$ cat src/rtl/lsu.sv
// RV32I load/store unit: one data-memory transaction per accepted request,
// with byte-lane steering on stores and sign/zero extension on loads.
module lsu (
  input  logic        clk,
  input  logic        rst,
  input  logic        req_valid,
  output logic        req_ready,
  input  logic        req_we,
  input  logic [2:0]  req_dmtype,
  input  logic [31:0] req_addr,
  input  logic [31:0] req_wdata,
  input  logic [4:0]  req_rd,
  output logic        mem_req,
  output logic        mem_we,
  output logic [31:0] mem_addr,
  output logic [3:0]  mem_be,
  output logic [31:0] mem_wdata,
  input  logic        mem_ack,
  input  logic [31:0] mem_rdata,
  output logic        rsp_valid,
  output logic        rsp_wb,
  output logic [4:0]  rsp_rd,
  output logic [31:0] rsp_rdata,
  output logic [1:0]  rsp_exc
);

  typedef enum logic [1:0] {IDLE, ACCESS, RESP} state_t;

  state_t      state_q, state_d;
  logic        we_q, we_d;
  logic [2:0]  dmtype_q, dmtype_d;
  logic [1:0]  addr_lo_q, addr_lo_d;
  logic [4:0]  rd_q, rd_d;

  logic        mem_req_q, mem_req_d;
  logic        mem_we_q, mem_we_d;
  logic [31:0] mem_addr_q, mem_addr_d;
  logic [3:0]  mem_be_q, mem_be_d;
  logic [31:0] mem_wdata_q, mem_wdata_d;

  logic        rsp_valid_q, rsp_valid_d;
  logic        rsp_wb_q, rsp_wb_d;
  logic [4:0]  rsp_rd_q, rsp_rd_d;
  logic [31:0] rsp_rdata_q, rsp_rdata_d;
  logic [1:0]  rsp_exc_q, rsp_exc_d;

  logic [1:0]  exc_in;

  // Illegal encodings win over misalignment.
  function automatic logic [1:0] classify(input logic [2:0] dm, input logic [1:0] lo);
    case (dm)
      3'b011, 3'b110, 3'b111: classify = 2'b10;
      3'b001, 3'b101:         classify = lo[0] ? 2'b01 : 2'b00;
      3'b010:                 classify = (lo != 2'b00) ? 2'b01 : 2'b00;
      default:                classify = 2'b00;
    endcase
  endfunction

  function automatic logic [3:0] store_be(input logic [2:0] dm, input logic [1:0] lo);
    case (dm[1:0])
      2'b00:   store_be = 4'b0001 << lo;
      2'b01:   store_be = lo[1] ? 4'b1100 : 4'b0011;
      default: store_be = 4'b1111;
    endcase
  endfunction

  function automatic logic [31:0] store_data(input logic [2:0] dm, input logic [31:0] d);
    case (dm[1:0])
      2'b00:   store_data = {4{d[7:0]}};
      2'b01:   store_data = {2{d[15:0]}};
      default: store_data = d;
    endcase
  endfunction

  function automatic logic [31:0] load_ext(input logic [2:0] dm, input logic [1:0] lo,
                                           input logic [31:0] rdata);
    logic signed [7:0]  b;
    logic signed [15:0] h;
    b = rdata[{lo, 3'b000} +: 8];
    h = lo[1] ? rdata[31:16] : rdata[15:0];
    case (dm)
      3'b000:  load_ext = 32'(b);
      3'b100:  load_ext = {24'd0, b};
      3'b001:  load_ext = 32'(h);
      3'b101:  load_ext = {16'd0, h};
      default: load_ext = rdata;
    endcase
  endfunction

  assign exc_in = classify(req_dmtype, req_addr[1:0]);

  always_comb begin
    state_d     = state_q;
    we_d        = we_q;
    dmtype_d    = dmtype_q;
    addr_lo_d   = addr_lo_q;
    rd_d        = rd_q;
    mem_req_d   = mem_req_q;
    mem_we_d    = mem_we_q;
    mem_addr_d  = mem_addr_q;
    mem_be_d    = mem_be_q;
    mem_wdata_d = mem_wdata_q;
    rsp_valid_d = 1'b0;
    rsp_wb_d    = 1'b0;
    rsp_rd_d    = 5'd0;
    rsp_rdata_d = 32'd0;
    rsp_exc_d   = 2'b00;
    case (state_q)
      IDLE: begin
        if (req_valid) begin
          we_d      = req_we;
          dmtype_d  = req_dmtype;
          addr_lo_d = req_addr[1:0];
          rd_d      = req_rd;
          if (exc_in != 2'b00) begin
            state_d     = RESP;
            rsp_valid_d = 1'b1;
            rsp_rd_d    = req_rd;
            rsp_exc_d   = exc_in;
          end else begin
            state_d     = ACCESS;
            mem_req_d   = 1'b1;
            mem_we_d    = req_we;
            mem_addr_d  = {req_addr[31:2], 2'b00};
            mem_be_d    = req_we ? store_be(req_dmtype, req_addr[1:0]) : 4'b1111;
            mem_wdata_d = req_we ? store_data(req_dmtype, req_wdata) : 32'd0;
          end
        end
      end
      ACCESS: begin
        if (mem_ack) begin
          state_d     = RESP;
          mem_req_d   = 1'b0;
          mem_we_d    = 1'b0;
          mem_addr_d  = 32'd0;
          mem_be_d    = 4'd0;
          mem_wdata_d = 32'd0;
          rsp_valid_d = 1'b1;
          rsp_wb_d    = ~we_q;
          rsp_rd_d    = rd_q;
          rsp_rdata_d = we_q ? 32'd0 : load_ext(dmtype_q, addr_lo_q, mem_rdata);
        end
      end
      default: state_d = IDLE;
    endcase
  end

  always_ff @(posedge clk or posedge rst) begin
    if (rst) begin
      state_q     <= IDLE;
      mem_req_q   <= 1'b0;
      mem_we_q    <= 1'b0;
      mem_addr_q  <= 32'd0;
      mem_be_q    <= 4'd0;
      mem_wdata_q <= 32'd0;
      rsp_valid_q <= 1'b0;
      rsp_wb_q    <= 1'b0;
      rsp_rd_q    <= 5'd0;
      rsp_rdata_q <= 32'd0;
      rsp_exc_q   <= 2'b00;
    end else begin
      state_q     <= state_d;
      mem_req_q   <= mem_req_d;
      mem_we_q    <= mem_we_d;
      mem_addr_q  <= mem_addr_d;
      mem_be_q    <= mem_be_d;
      mem_wdata_q <= mem_wdata_d;
      rsp_valid_q <= rsp_valid_d;
      rsp_wb_q    <= rsp_wb_d;
      rsp_rd_q    <= rsp_rd_d;
      rsp_rdata_q <= rsp_rdata_d;
      rsp_exc_q   <= rsp_exc_d;
    end
  end

  // Request fields are only consumed after the FSM leaves IDLE, so they carry no reset.
  always_ff @(posedge clk) begin
    we_q      <= we_d;
    dmtype_q  <= dmtype_d;
    addr_lo_q <= addr_lo_d;
    rd_q      <= rd_d;
  end

  assign req_ready = (state_q == IDLE);
  assign mem_req   = mem_req_q;
  assign mem_we    = mem_we_q;
  assign mem_addr  = mem_addr_q;
  assign mem_be    = mem_be_q;
  assign mem_wdata = mem_wdata_q;
  assign rsp_valid = rsp_valid_q;
  assign rsp_wb    = rsp_wb_q;
  assign rsp_rd    = rsp_rd_q;
  assign rsp_rdata = rsp_rdata_q;
  assign rsp_exc   = rsp_exc_q;

endmodule

$ cat config.mk
export PLATFORM = asap7
export DESIGN_NAME = lsu
export DESIGN_NICKNAME = d
export VERILOG_FILES = /design/src/rtl/lsu.sv
export SDC_FILE = /design/constraint.sdc
export NUM_CORES = 1
export LEC_CHECK = 0
export BUFFER_PORTS_ARGS = -buffer_cell BUFx2_ASAP7_75t_R
export CORE_MARGIN = 0.75
export CORE_UTILIZATION = 30
export CORNER = BC
export CTS_CLUSTER_SIZE = 16
export DETAILED_ROUTE_END_ITERATION = 12
export GPL_TIMING_DRIVEN = 0
export PLACE_DENSITY = 0.58
export SYNTH_ARGS = -nofsm -noshare
export SYNTH_HDL_FRONTEND = slang
export SYNTH_SLANG_ARGS = --single-unit
$ cat constraint.sdc
# times in ps, capacitances in fF
create_clock -name clk -period 320 [get_ports clk]
set_input_delay 48 -clock clk [delete_from_list [all_inputs] [get_ports clk]]
set_output_delay 48 -clock clk [all_outputs]
set_load 0.5 [all_outputs]
Yosys cells after proc, flatten, opt, wreduce, memory -nomap -nowiden. Index checks and enable logic that the tools add are counted.

Flip-flop bits (word level): 124. Input port bits: 109.

Equal/unequal tests: 14. Shifts and indexed selects: 2. Multiplexer cells: 48. Bitwise operators: 1. Reductions and logical operators: 11.

Operators with widths (number): $mux 32 (9); $pmux 32 s2 (3); $pmux 32 s4 (1); $shiftx 32x6->8 (1); $mux 4 (5); $mux 16 (1); $pmux 4 s2 (2); $eq 3x3->1 const B (5); $mux 5 (3); $mux 1 (12); $mux 2 (6); $pmux 5 s2 (1); $eq 3x1->1 const B (2); $eq 3x2->1 const B (2); $ne 2x2->1 const B (3); $pmux 1 s2 (3); $pmux 2 s3 (1); $reduce_bool 2->1 (3); $eq 2x1->1 const B (2); $logic_not 2->1 (2); $pmux 2 s2 (1); $reduce_and 2->1 (2); $reduce_and 4->1 (1); $shl 1x2->4 const A (1); 4 further kinds (4).

Depth between registers and ports, before layout. Gate-level depths: netlist (run 1).

Word-level depth: 7. Mapped depth: 7. Gate-level depth less buffers: 4.

Least setup slack after synthesis (run 1). No wires, ideal clock.

Path kind: input -> register. Start point: in req_dmtype[0]. End point: reg mem_wdata_q[0], in the netlist mem_wdata[0]. Library setup time: 14.7 ps. Arrival time: 177.0 ps. Setup slack: 128.4 ps. Stages: 7. Buffers on the path: 3. Path through: BUFx6f > OR4x1 > NAND2x1 > BUFx6f > AND3x4 > BUFx6f > AO22x2.

Longest elaborated chain between the ends: 6. Elaborated cells on any way between the ends: 12.

RTL lines: from (decl) (RTL line 9) `input logic [2:0] req_dmtype,`; $eq 3x2->1, or another cell as far along (RTL line 51) `case (dm)`; $reduce_or 3->1 / $reduce_or 2->1 (equally long branches) (RTL line 51); $pmux 2 s3 * (RTL line 51); $reduce_bool 2->1 * (RTL line 115) `if (exc_in != 2'b00) begin`; $ne 2x2->1 (no source line) *; $reduce_and 4->1 (no source line) *; to (signal assigned) (RTL line 167) `mem_wdata_q <= mem_wdata_d;`; to (decl) (RTL line 39) `logic [31:0] mem_wdata_q, mem_wdata_d;`.

Mark *: on every way between the ends. The rest lies on a longest branch, timed or not. A chain may end at the register's enable or synchronous reset.

Final worst setup path (run 1).
Start point: reg state_q[1]. End point: out req_ready.

Longest elaborated chain between the ends: 1.

RTL lines: from (decl) (RTL line 29) `state_t state_q, state_d;`; from (signal assigned) (RTL line 162) `state_q <= state_d;`; $logic_not 2->1 (RTL line 184) `assign req_ready = (state_q == IDLE);`; to (decl) (RTL line 7) `output logic req_ready,`.

No other way between the ends.

==> metrics.md, run 1 <==
| Metric | Value |
|---|---|
| Share of the clock period used by the worst path after layout | `0.769` |
| Die Span X | `18.7 um` |
| Final worst clock skew | `3.10 ps` |
| IR drop worst, VDD | `0.00415 V` |
| Number of clock sinks seen by CTS | `122` |
| Layout fillers | `1559` |
| Global-route wire length before repair | `3560 um` |
| Fraction of layout cells with a size suffix above 1 | `0.482` |
| Flop and latch count out of synthesis | `122` |
| Total number of placement rows | `63` |
| Final Routed Wirelength | `2380 um` |
| Hold slack final | `1.08 ps` |
| RSZ-0062 raised after global routing | `no` |
| Number of cells produced by synthesis | `616` |
| Average size of a mapped cell | `0.144 um2` |
| Via count of the first global-routing pass | `6770` |
| Sequential area share after synthesis | `0.511` |
| WP data required | `272 ps` |
| Max clock buf depth | `2` |
| Maximum number of pins on one net before global-route repair | `49` |
| Count of vias placed by the detailed router | `7181` |
| Clock tree from TritonCTS | `built` |
| Antenna cells | `0` |
| Highest fanout seen on the critical path | `10` |
| Syn. warnings | `1` |
| Netlist area before placement | `88.6 um2` |
| Vias per inst | `6.30` |
| Core Area | `292 um2` |
| Count of buffers added by post-CTS timing repair for setup | `0` |
| Final hold viol count | `0` |
| Root buffer cell | `BUFx4_ASAP7_75t_R` |
| Reg clk slew, reported paths | `11 ps` |
| Outcome | `finished, final reports clean` |
| Placed cell area | `114 um2` |
| Min-Delay Path Class | `input pin to async pin` |
| Maximum capacitance violations | `0` |
| Average wire per standard cell | `2.09 um` |
| Number of antenna-violating nets in the routed design | `0` |
| Worst-Skew Late Latency | `61 ps` |
| Starting density of the core | `0.303` |
| Count of unique library cells instantiated by Yosys | `32` |
| Capturing element type of the critical path | `primary output` |
| Final max-slew violation count | `0` |
| Critical Path Start Type | `flop` |
| Total overflow reported by the global router | `0` |
| Setup TNS after final layout | `0 ps` |
| Maximum level of the CTS H-tree | `4` |
| CP Class | `flop to primary output` |
| Critical path data arrival time | `198 ps` |
| Final setup violation count | `0` |
| Most frequent cells in the layout | `BUFx2_ASAP7_75t_R, INVx1_ASAP7_75t_R, DFFASRHQNx1_ASAP7_75t_R, TIEHIx1_ASAP7_75t_R, AND2x2_ASAP7_75t_R` |
| First-iteration detailed-routing DRC count | `124` |
| DR DRC count | `0` |
| R2R depth | `6` |
| Lkg Pwr | `0.0602 uW` |
| R2r setup slk | `114 ps` |
| GPL Wtd Cong | `0.554` |
| Area of the die | `349 um2` |
| Leading cell type in the layout, fill and taps excluded | `BUFx2_ASAP7_75t_R` |
| Max Clock Freq | `4060 MHz` |
| Slew at the pin closest to its max-slew limit | `90.0 ps` |
| Synthesis-to-layout area growth | `37.0%` |
| Overall Power | `1970 uW` |
| Rel. slew slack | `0.719` |
| Die height | `18.7 um` |
| Post-Route Utilization | `0.415` |
| GRT Resource Usage Total | `0.0826` |
| Count of input and output buffers | `216` |
| Power density over the cells | `16200 nW/um2` |
| Number of buffers added by the clock tree synthesis step | `17` |
| Post-route minimum period | `246 ps` |
| Placed wire-length estimate | `1830 um` |
| Post-layout nets | `1111` |
| Count of TritonRoute iterations in the first routing pass | `4` |
| I/O pin cnt | `221` |
| Final standard cell area without fillers | `121 um2` |
==> cells in the mapped netlist (all sizes together) <==
cell / instances / area, um2
AO22: 34 / 4.88
OA22: 1 / 0.146
BUF: 47 / 4.01
NAND2: 3 / 0.262
OR2: 8 / 0.700
OAI21: 1 / 0.117
AO31: 7 / 1.63
NOR2: 13 / 1.14
OR4: 1 / 0.102
OAI22: 2 / 0.292
DFFHQN: 11 / 3.21
AO222: 2 / 0.350
AOI21: 1 / 0.117
OA21: 34 / 3.47
AO32: 45 / 5.25
AND3: 11 / 1.08
DFFASRHQN: 111 / 42.1
AND2: 69 / 6.04
AND5: 7 / 0.816
TIEHI: 1 / 0.0437
AO21: 65 / 5.69
OR3: 3 / 0.262
INV: 125 / 5.47
TIELO: 1 / 0.0437
AO221: 1 / 0.146
AND4: 9 / 0.919
OA211: 3 / 0.350
==> report_power, final <==
part           switching [uW]  leakage, uW  internal, uW
combinational             325       0.0421           347
sequential               48.3       0.0135           602
clock                     242      0.00457           402
==> state kept, by name (all words and copies together) (netlist names) <==
| register | cells |
|---|---|
| rd_q | 5 |
| rsp_valid | 1 |
| state_q | 2 |
| mem_be | 4 |
| we_q | 1 |
| mem_wdata | 32 |
| dmtype_q | 3 |
| rsp_rd | 5 |
| rsp_wb | 1 |
| rsp_rdata | 32 |
| rsp_exc | 2 |
| addr_lo_q | 2 |
| mem_we | 1 |
| mem_addr | 30 |
| mem_req | 1 |
==> logic make-up after synthesis <==
family	Yosys count	synth area share
buffers and inverters	172	0.107
DFF	122	0.511
and+or+nand+nor	124	0.128
other	2	0.000987
AOI/OAI and AO/OA	196	0.253
==> routing by layer <==
metal	wire length, um	global-route usage	vias to the layer above	part of all wire
M1	-	-	2739	-
M2	930	0.187	3809	0.39
M3	1060	0.153	488	0.45
M4	249	0.0347	145	0.10
M5	139	0.0342	0	0.058
M6	0	0	0	0
M7	0	0	-	0
==> critical path: stages, from the launching register on <==
cell                     delay [ps]
DFFASRHQNx1_ASAP7_75t_R          50
BUFx2_ASAP7_75t_R                27
BUFx2_ASAP7_75t_R                26
AND2x2_ASAP7_75t_R               20
BUFx2_ASAP7_75t_R                13
==> stage by stage <==
stage | setup WS, ps | cells
floorplan | 67.0 | 727
global placement | -23.3 | 1069
detailed placement | 107 | 1071
CTS | 71.8 | 1129
global route | 66.1 | 1140
finish | 73.8 | 1140
==> layout make-up <==
| cell class | instances | area, um2 | share of cell area |
|---|---|---|---|
| timing repair buffer | 256 | 19.2 | 0.158 |
| multi-input combinational | 320 | 33.8 | 0.278 |
| buffer | 47 | 4.01 | 0.0330 |
| tap | 126 | 3.67 | 0.0303 |
| inverter | 125 | 5.50 | 0.0453 |
| sequential | 122 | 45.3 | 0.373 |
| tie | 113 | 4.94 | 0.0407 |
| clock buffer | 26 | 4.65 | 0.0383 |
| clock inverter | 5 | 0.394 | 0.00324 |
==> repair_timing <==
| action | CTS | global route |
|---|---|---|
| endpoints found under the setup margin | 0 | 0 |
| hold buffers | 27 | 11 |
| endpoints found under the hold margin | 27 | 13 |
| gates resized for setup | 0 | 0 |
==> path summary, 6_finish.rpt <==
path | start | endpoint
worst min-delay path | rst | rsp_rdata[11]
max in group asynchronous | rst | mem_wdata[13]
min in group clk | req_wdata[1] | mem_wdata[1]
worst min register to register | mem_be[0] | mem_be[0]
worst max-delay path | state_q[1] | req_ready
worst max register to register | state_q[0] | rsp_rdata[11]
(Power assumes the default switching activity.)
==> inputs of run 2 (changes only) <==
==> constraint.sdc (replaced) <==
# times in ps, capacitances in fF
create_clock -name clk -period 240 [get_ports clk]
set_input_delay 36 -clock clk [delete_from_list [all_inputs] [get_ports clk]]
set_output_delay 36 -clock clk [all_outputs]
set_load 0.5 [all_outputs]
==> run 2 against run 1 <==
  * Final cell count increased by 5.5%
  * Sequential power increased by 33%
  * Worst setup slack got worse by 63 ps
  * Count of clock-buffer cells in the layout decreased by 1
  * Design area increased by 3.7%
  * First-iteration DRC count increased by 38%
  * Total power increased by 35%
  * Largest cell class unchanged
  * Register-to-register slack got worse by 79 ps
  * Clock skew decreased by 0.23 ps
  * Non-clock buffer count increased by 64
  * Global-route usage increased by 0.15 points
  * Critical path type unchanged
==> metrics.md, run 2 (synthesized netlist as in run 1, its figures left out) <==
| Metric | Value |
|---|---|
| Outcome | `finished, final reports clean` |
| Maximum level of the CTS H-tree | `4` |
| Total number of placement rows | `63` |
| Average wire per standard cell | `2.01 um` |
| Root buffer cell | `BUFx4_ASAP7_75t_R` |
| Number of antenna-violating nets in the routed design | `0` |
| Highest fanout seen on the critical path | `10` |
| R2R depth | `6` |
| Number of clock sinks seen by CTS | `122` |
| Maximum capacitance violations | `0` |
| GPL Wtd Cong | `0.546` |
| Critical Path Start Type | `flop` |
| Synthesis-to-layout area growth | `42.0%` |
| Power density over the cells | `21100 nW/um2` |
| Global-route wire length before repair | `3630 um` |
| Worst-Skew Late Latency | `61 ps` |
| Starting density of the core | `0.303` |
| Count of TritonRoute iterations in the first routing pass | `3` |
| Lkg Pwr | `0.0628 uW` |
| Critical path data arrival time | `193 ps` |
| Final worst clock skew | `2.88 ps` |
| Final max-slew violation count | `0` |
| GRT Resource Usage Total | `0.0842` |
| Count of input and output buffers | `216` |
| Count of cells resized by post-cts repair | `0` |
| IR drop worst, VDD | `0.00569 V` |
| Via count of the first global-routing pass | `7029` |
| Reg clk slew, reported paths | `12 ps` |
| Antenna cells | `0` |
| Clock tree from TritonCTS | `built` |
| Vias per inst | `6.16` |
| Endpoint of the worst hold path | `rsp_rdata[25]` |
| Count of vias placed by the detailed router | `7409` |
| Die Span X | `18.7 um` |
| Core Area | `292 um2` |
| Fraction of layout cells with a size suffix above 1 | `0.513` |
| First-iteration detailed-routing DRC count | `171` |
| Switching power | `828 uW` |
| Slew at the pin closest to its max-slew limit | `173 ps` |
| CP Class | `flop to primary output` |
| Worst flop-to-flop path endpoint | `rsp_rdata[10]` |
| Setup TNS after final layout | `0 ps` |
| Ordered cell list for the critical path | `BUFx2 > BUFx2 > AND2x2 > BUFx2` |
| Max clock buf depth | `2` |
| Post-layout nets | `1175` |
| Int Pwr | `1830 uW` |
| Placed wire-length estimate | `1800 um` |
| R2r setup slk | `34 ps` |
| R2r startpoint | `state_q[0]` |
| Capturing element type of the critical path | `primary output` |
| Area of the die | `349 um2` |
| Die height | `18.7 um` |
| Min setup slack post-route | `11.2 ps` |
| Source of the worst hold timing path | `mem_rdata[25]` |
| Final hold viol count | `0` |
| RSZ-0062 raised after global routing | `no` |
| Part of the total power dissipated in combinational logic | `0.347` |
| Max stage delay cell, worst path | `DFFASRHQNx1_ASAP7_75t_R` |
| Min-Delay Path Class | `input pin to flop` |
| Rel. slew slack | `0.459` |
| Most frequent cells in the layout | `BUFx2_ASAP7_75t_R, INVx1_ASAP7_75t_R, DFFASRHQNx1_ASAP7_75t_R, TIEHIx1_ASAP7_75t_R, AND2x2_ASAP7_75t_R` |
| Final setup violation count | `0` |
| Part of the total power dissipated in the clock network | `0.327` |
| Number of buffers added by the clock tree synthesis step | `17` |
| I/O pin cnt | `221` |
| Buffers & Inverters on Critical Path | `3` |
| Fraction of power consumed by sequential logic | `0.326` |
| Total overflow reported by the global router | `0` |
| Maximum number of pins on one net before global-route repair | `58` |
| Share of the clock period used by the worst path after layout | `0.953` |
| WP data required | `204 ps` |
| Crit path max-delay family | `buffers and inverters` |
| DR DRC count | `0` |
| Most Frequent Cell on Critical Path | `BUFx2_ASAP7_75t_R` |
| Switching share of total power | `0.312` |
| Crit-path max cell delay | `45 ps` |
| Worst hold path depth | `3` |
| Max Clock Freq | `4370 MHz` |
| Leading cell type in the layout, fill and taps excluded | `BUFx2_ASAP7_75t_R` |
| Post-route minimum period | `229 ps` |
| Final Routed Wirelength | `2420 um` |
| Worst setup timing slack at the placement stage | `37.2 ps` |
run 2: cell count changes in the layout (fill, tap and decap cells not counted), sizes merged:
cell	before	now
BUF	329	392
run 2: worst reg2reg max path, delay by kind of cell (launching register included):
kind | cells | stage delay (ps)
AO/OA/AOI/OAI | 1 | 21
buffers and inverters | 3 | 66
flip-flops | 1 | 48
AND/OR/NAND/NOR | 2 | 56
run 2: worst max-delay path by stage:
stage	depth (start not counted)	to	from
finish	4	req_ready	state_q[1]
global route	4	req_ready	state_q[1]
CTS	4	req_ready	state_q[1]
detailed placement	6	rsp_rdata[10]	state_q[0]
global placement	6	rsp_rdata[15]	state_q[0]
floorplan	6	rsp_rdata[10]	state_q[0]
run 2: per-layer routing:
layer	vias up	GRT usage	wire length, um
M7	-	0	0
M6	0	0	0
M5	2	0.0271	118
M4	132	0.0351	242
M3	456	0.161	1130
M2	3953	0.192	936
M1	2866	-	-
run 2: layout make-up:
class / instances / area (um2)
buffer: 47 / 4.01
sequential: 122 / 45.3
clock inverter: 5 / 0.394
fill: 1539 / 166
tie: 113 / 4.94
inverter: 125 / 5.50
tap: 126 / 3.67
timing repair buffer: 320 / 23.6
clock buffer: 25 / 4.68
multi-input combinational: 320 / 33.8
run 2: stage by stage:
stage / cell area (um2) / std cells / util / hold WS (ps) / total power (uW)
6_report: 126 / 1203 / 0.431 / 2.32 / 2650
3_5_place_dp: 113 / 1070 / 0.388 / 38.6 / 1760
3_3_place_gp: 113 / 1069 / 0.386 / 38.3 / 1760
4_1_cts: 125 / 1187 / 0.427 / 0.167 / 2660
2_1_floorplan: 93.5 / 727 / - / 37.1 / 1470
5_1_grt: 126 / 1203 / 0.431 / 0.178 / 2750
run 2: power by group through the flow:
stage | Sequential [uW] | Clock [uW] | Combinational (uW)
floorplan | 873 | 0 | 597
global placement | 880 | 0 | 880
detailed placement | 880 | 0 | 883
CTS | 868 | 878 | 917
global route | 874 | 903 | 970
finish | 867 | 868 | 920
run 2: repair_timing:
item,4_1_cts,5_1_grt
setup buffers,0,2
hold buffers,87,14
setup endpoints to repair,0,1
endpoints found under the hold margin,63,14
==> inputs of run 3 (changes only) <==
--- a/config.mk
+++ b/config.mk
@@ -7,12 +7,12 @@
 export LEC_CHECK = 0
 export BUFFER_PORTS_ARGS = -buffer_cell BUFx2_ASAP7_75t_R
 export CORE_MARGIN = 0.75
-export CORE_UTILIZATION = 30
+export CORE_UTILIZATION = 45
 export CORNER = BC
 export CTS_CLUSTER_SIZE = 16
 export DETAILED_ROUTE_END_ITERATION = 12
 export GPL_TIMING_DRIVEN = 0
-export PLACE_DENSITY = 0.58
+export PLACE_DENSITY = 0.77
 export SYNTH_ARGS = -nofsm -noshare
 export SYNTH_HDL_FRONTEND = slang
 export SYNTH_SLANG_ARGS = --single-unit
==> run 3 against run 2 <==
  * Wire length decreased by 4.4%
  * Worst setup slack got worse by 2.7 ps
  * Sequential power about the same
  * Register-to-register slack improved by 2 ps
  * Via count increased by 3.5%
  * Count of clock-buffer cells in the layout decreased by 5
  * Critical path type unchanged
  * Critical endpoint unchanged
  * Largest power group unchanged
==> metrics.md, run 3 (synthesized netlist as in run 1, its figures left out) <==
| Metric | Value |
|---|---|
| Outcome | `finished, final reports clean` |
| Average wire per standard cell | `1.98 um` |
| Leading cell type in the layout, fill and taps excluded | `BUFx2_ASAP7_75t_R` |
| Ordered cell list for the critical path | `BUFx3 > BUFx2 > AND2x2 > BUFx2` |
| Setup TNS after final layout | `0 ps` |
| Fraction of layout cells with a size suffix above 1 | `0.509` |
| Starting density of the core | `0.460` |
| Share of the clock period used by the worst path after layout | `0.965` |
| Post-route minimum period | `232 ps` |
| Global-route wire length before repair | `3530 um` |
| Via count of the first global-routing pass | `7096` |
| GPL Wtd Cong | `0.552` |
| CP Class | `flop to primary output` |
| Max clock buf depth | `2` |
| Count of buffers added by post-CTS timing repair for setup | `0` |
| First-iteration detailed-routing DRC count | `212` |
| Die height | `15.5 um` |
| Placed wire-length estimate | `1660 um` |
| Final Routed Wirelength | `2320 um` |
| Slew at the pin closest to its max-slew limit | `106 ps` |
| GRT Resource Usage Total | `0.114` |
| Count of vias placed by the detailed router | `7668` |
| M3 wire length | `1160 um` |
| RSZ-0062 raised after global routing | `no` |
| DRT M2 WL | `755 um` |
| Number of antenna-violating nets in the routed design | `0` |
| Vias per inst | `6.54` |
| Most frequent cells in the layout | `BUFx2_ASAP7_75t_R, INVx1_ASAP7_75t_R, DFFASRHQNx1_ASAP7_75t_R, TIEHIx1_ASAP7_75t_R, AND2x2_ASAP7_75t_R` |
| Maximum capacitance violations | `0` |
| Post-route non-filler standard cell count | `1172` |
| Reg clk slew, reported paths | `13 ps` |
| Final hold viol count | `0` |
| Lkg Pwr | `0.0624 uW` |
| Maximum level of the CTS H-tree | `4` |
| M4 wire length | `280 um` |
| Total overflow reported by the global router | `0` |
| Antenna cells | `0` |
| Clock tree from TritonCTS | `built` |
| Final worst clock skew | `2.66 ps` |
| Most Frequent Cell on Critical Path | `BUFx2_ASAP7_75t_R` |
| Number of clock sinks seen by CTS | `122` |
| Count of TritonRoute iterations in the first routing pass | `5` |
| DR DRC count | `0` |
| Count of input and output buffers | `216` |
| Number of buffers added by the clock tree synthesis step | `17` |
| Crit-path max cell delay | `51 ps` |
| Overall Power | `2610 uW` |
| Final max-slew violation count | `0` |
| Min-Delay Path Class | `input pin to flop` |
| Post-layout nets | `1166` |
| Rel. slew slack | `0.668` |
| Synthesis-to-layout area growth | `40.7%` |
| Power density over the cells | `20900 nW/um2` |
| Highest fanout seen on the critical path | `10` |
| Critical path data arrival time | `196 ps` |
| Root buffer cell | `BUFx4_ASAP7_75t_R` |
| Die Span X | `15.5 um` |
| Final setup violation count | `0` |
| I/O pin cnt | `221` |
| Post-Route Utilization | `0.647` |
| Core Area | `193 um2` |
| Area of the die | `241 um2` |
| IR drop worst, VDD | `0.00753 V` |
| Critical Path Start Type | `flop` |
| Max Clock Freq | `4320 MHz` |
| Total number of placement rows | `51` |
| Maximum number of pins on one net before global-route repair | `54` |
| Number of cells in the design after placement | `1047` |
| Capturing element type of the critical path | `primary output` |
| Max stage delay cell, worst path | `DFFASRHQNx1_ASAP7_75t_R` |
| Worst-Skew Late Latency | `61 ps` |
| WP data required | `204 ps` |
==> run 3: timing repair <==
action                     in CTS  in global routing
hold endpoints to repair       73                 20
setup endpoints to repair       0                  1
hold buffers                   75                 18
resized for setup               0                  1
==> run 3: through the flow <==
step	cell area (um2)	setup WS, ps	hold WS (ps)
floorplan	93.5	54.8	37.1
global route	125	0.451	-0.243
global placement	112	41.7	38.1
finish	125	8.50	1.44
CTS	123	3.30	0.0368
detailed placement	113	41.2	38.4
==> run 3: path summary, 6_finish.rpt <==
| kind | startpoint | endpoint | slack (ps) | cells past startpoint |
|---|---|---|---|---|
| setup / recovery | state_q[1] | req_ready | 8 | 4 |
| hold / removal | mem_rdata[25] | rsp_rdata[25] | 1 | 3 |
| setup reg to reg | state_q[0] | rsp_rdata[10] | 36 | 6 |
| hold reg to reg | mem_req | mem_req | 38 | 1 |
| max in group asynchronous | rst | mem_wdata[10] | 160 | 5 |
| min in group asynchronous | rst | mem_addr[20] | 7 | 4 |
==> run 3: critical path: cells and delay by family, from the launching register on <==
kind                   cells  cell delay [ps]
buffers and inverters      3               62
DFF                        1               51
and+or+nand+nor            1               20
==> run 3: per-layer routing <==
layer | GRT usage | vias up | part of all wire
M4 | 0.0401 | 157 | 0.12
M5 | 0.0389 | 4 | 0.052
M6 | 0 | 4 | 0
M1 | - | 2850 | -
M7 | 0 | - | 0
M3 | 0.237 | 673 | 0.50
M2 | 0.242 | 3980 | 0.33
==> run 3: report_power, final <==
part / internal [uW] / switching, uW / leakage [uW]
Clock: 463 / 354 / 0.00433
Sequential: 802 / 66.5 / 0.0135
Combinational: 478 / 447 / 0.0446
Total: 1740 / 867 / 0.0624
==> run 3: layout make-up <==
class                           instances  area, um2
Tie cell                              113       4.94
Clock inverter                         12       1.28
Clock buffer                           20       3.75
Tap cell                              102       2.97
Fill cell                             969       67.9
Timing Repair Buffer                  311       23.2
Sequential cell                       122       45.3
Buffer                                 47       4.02
Multi-Input combinational cell        320       33.8
Inverter                              125       5.50
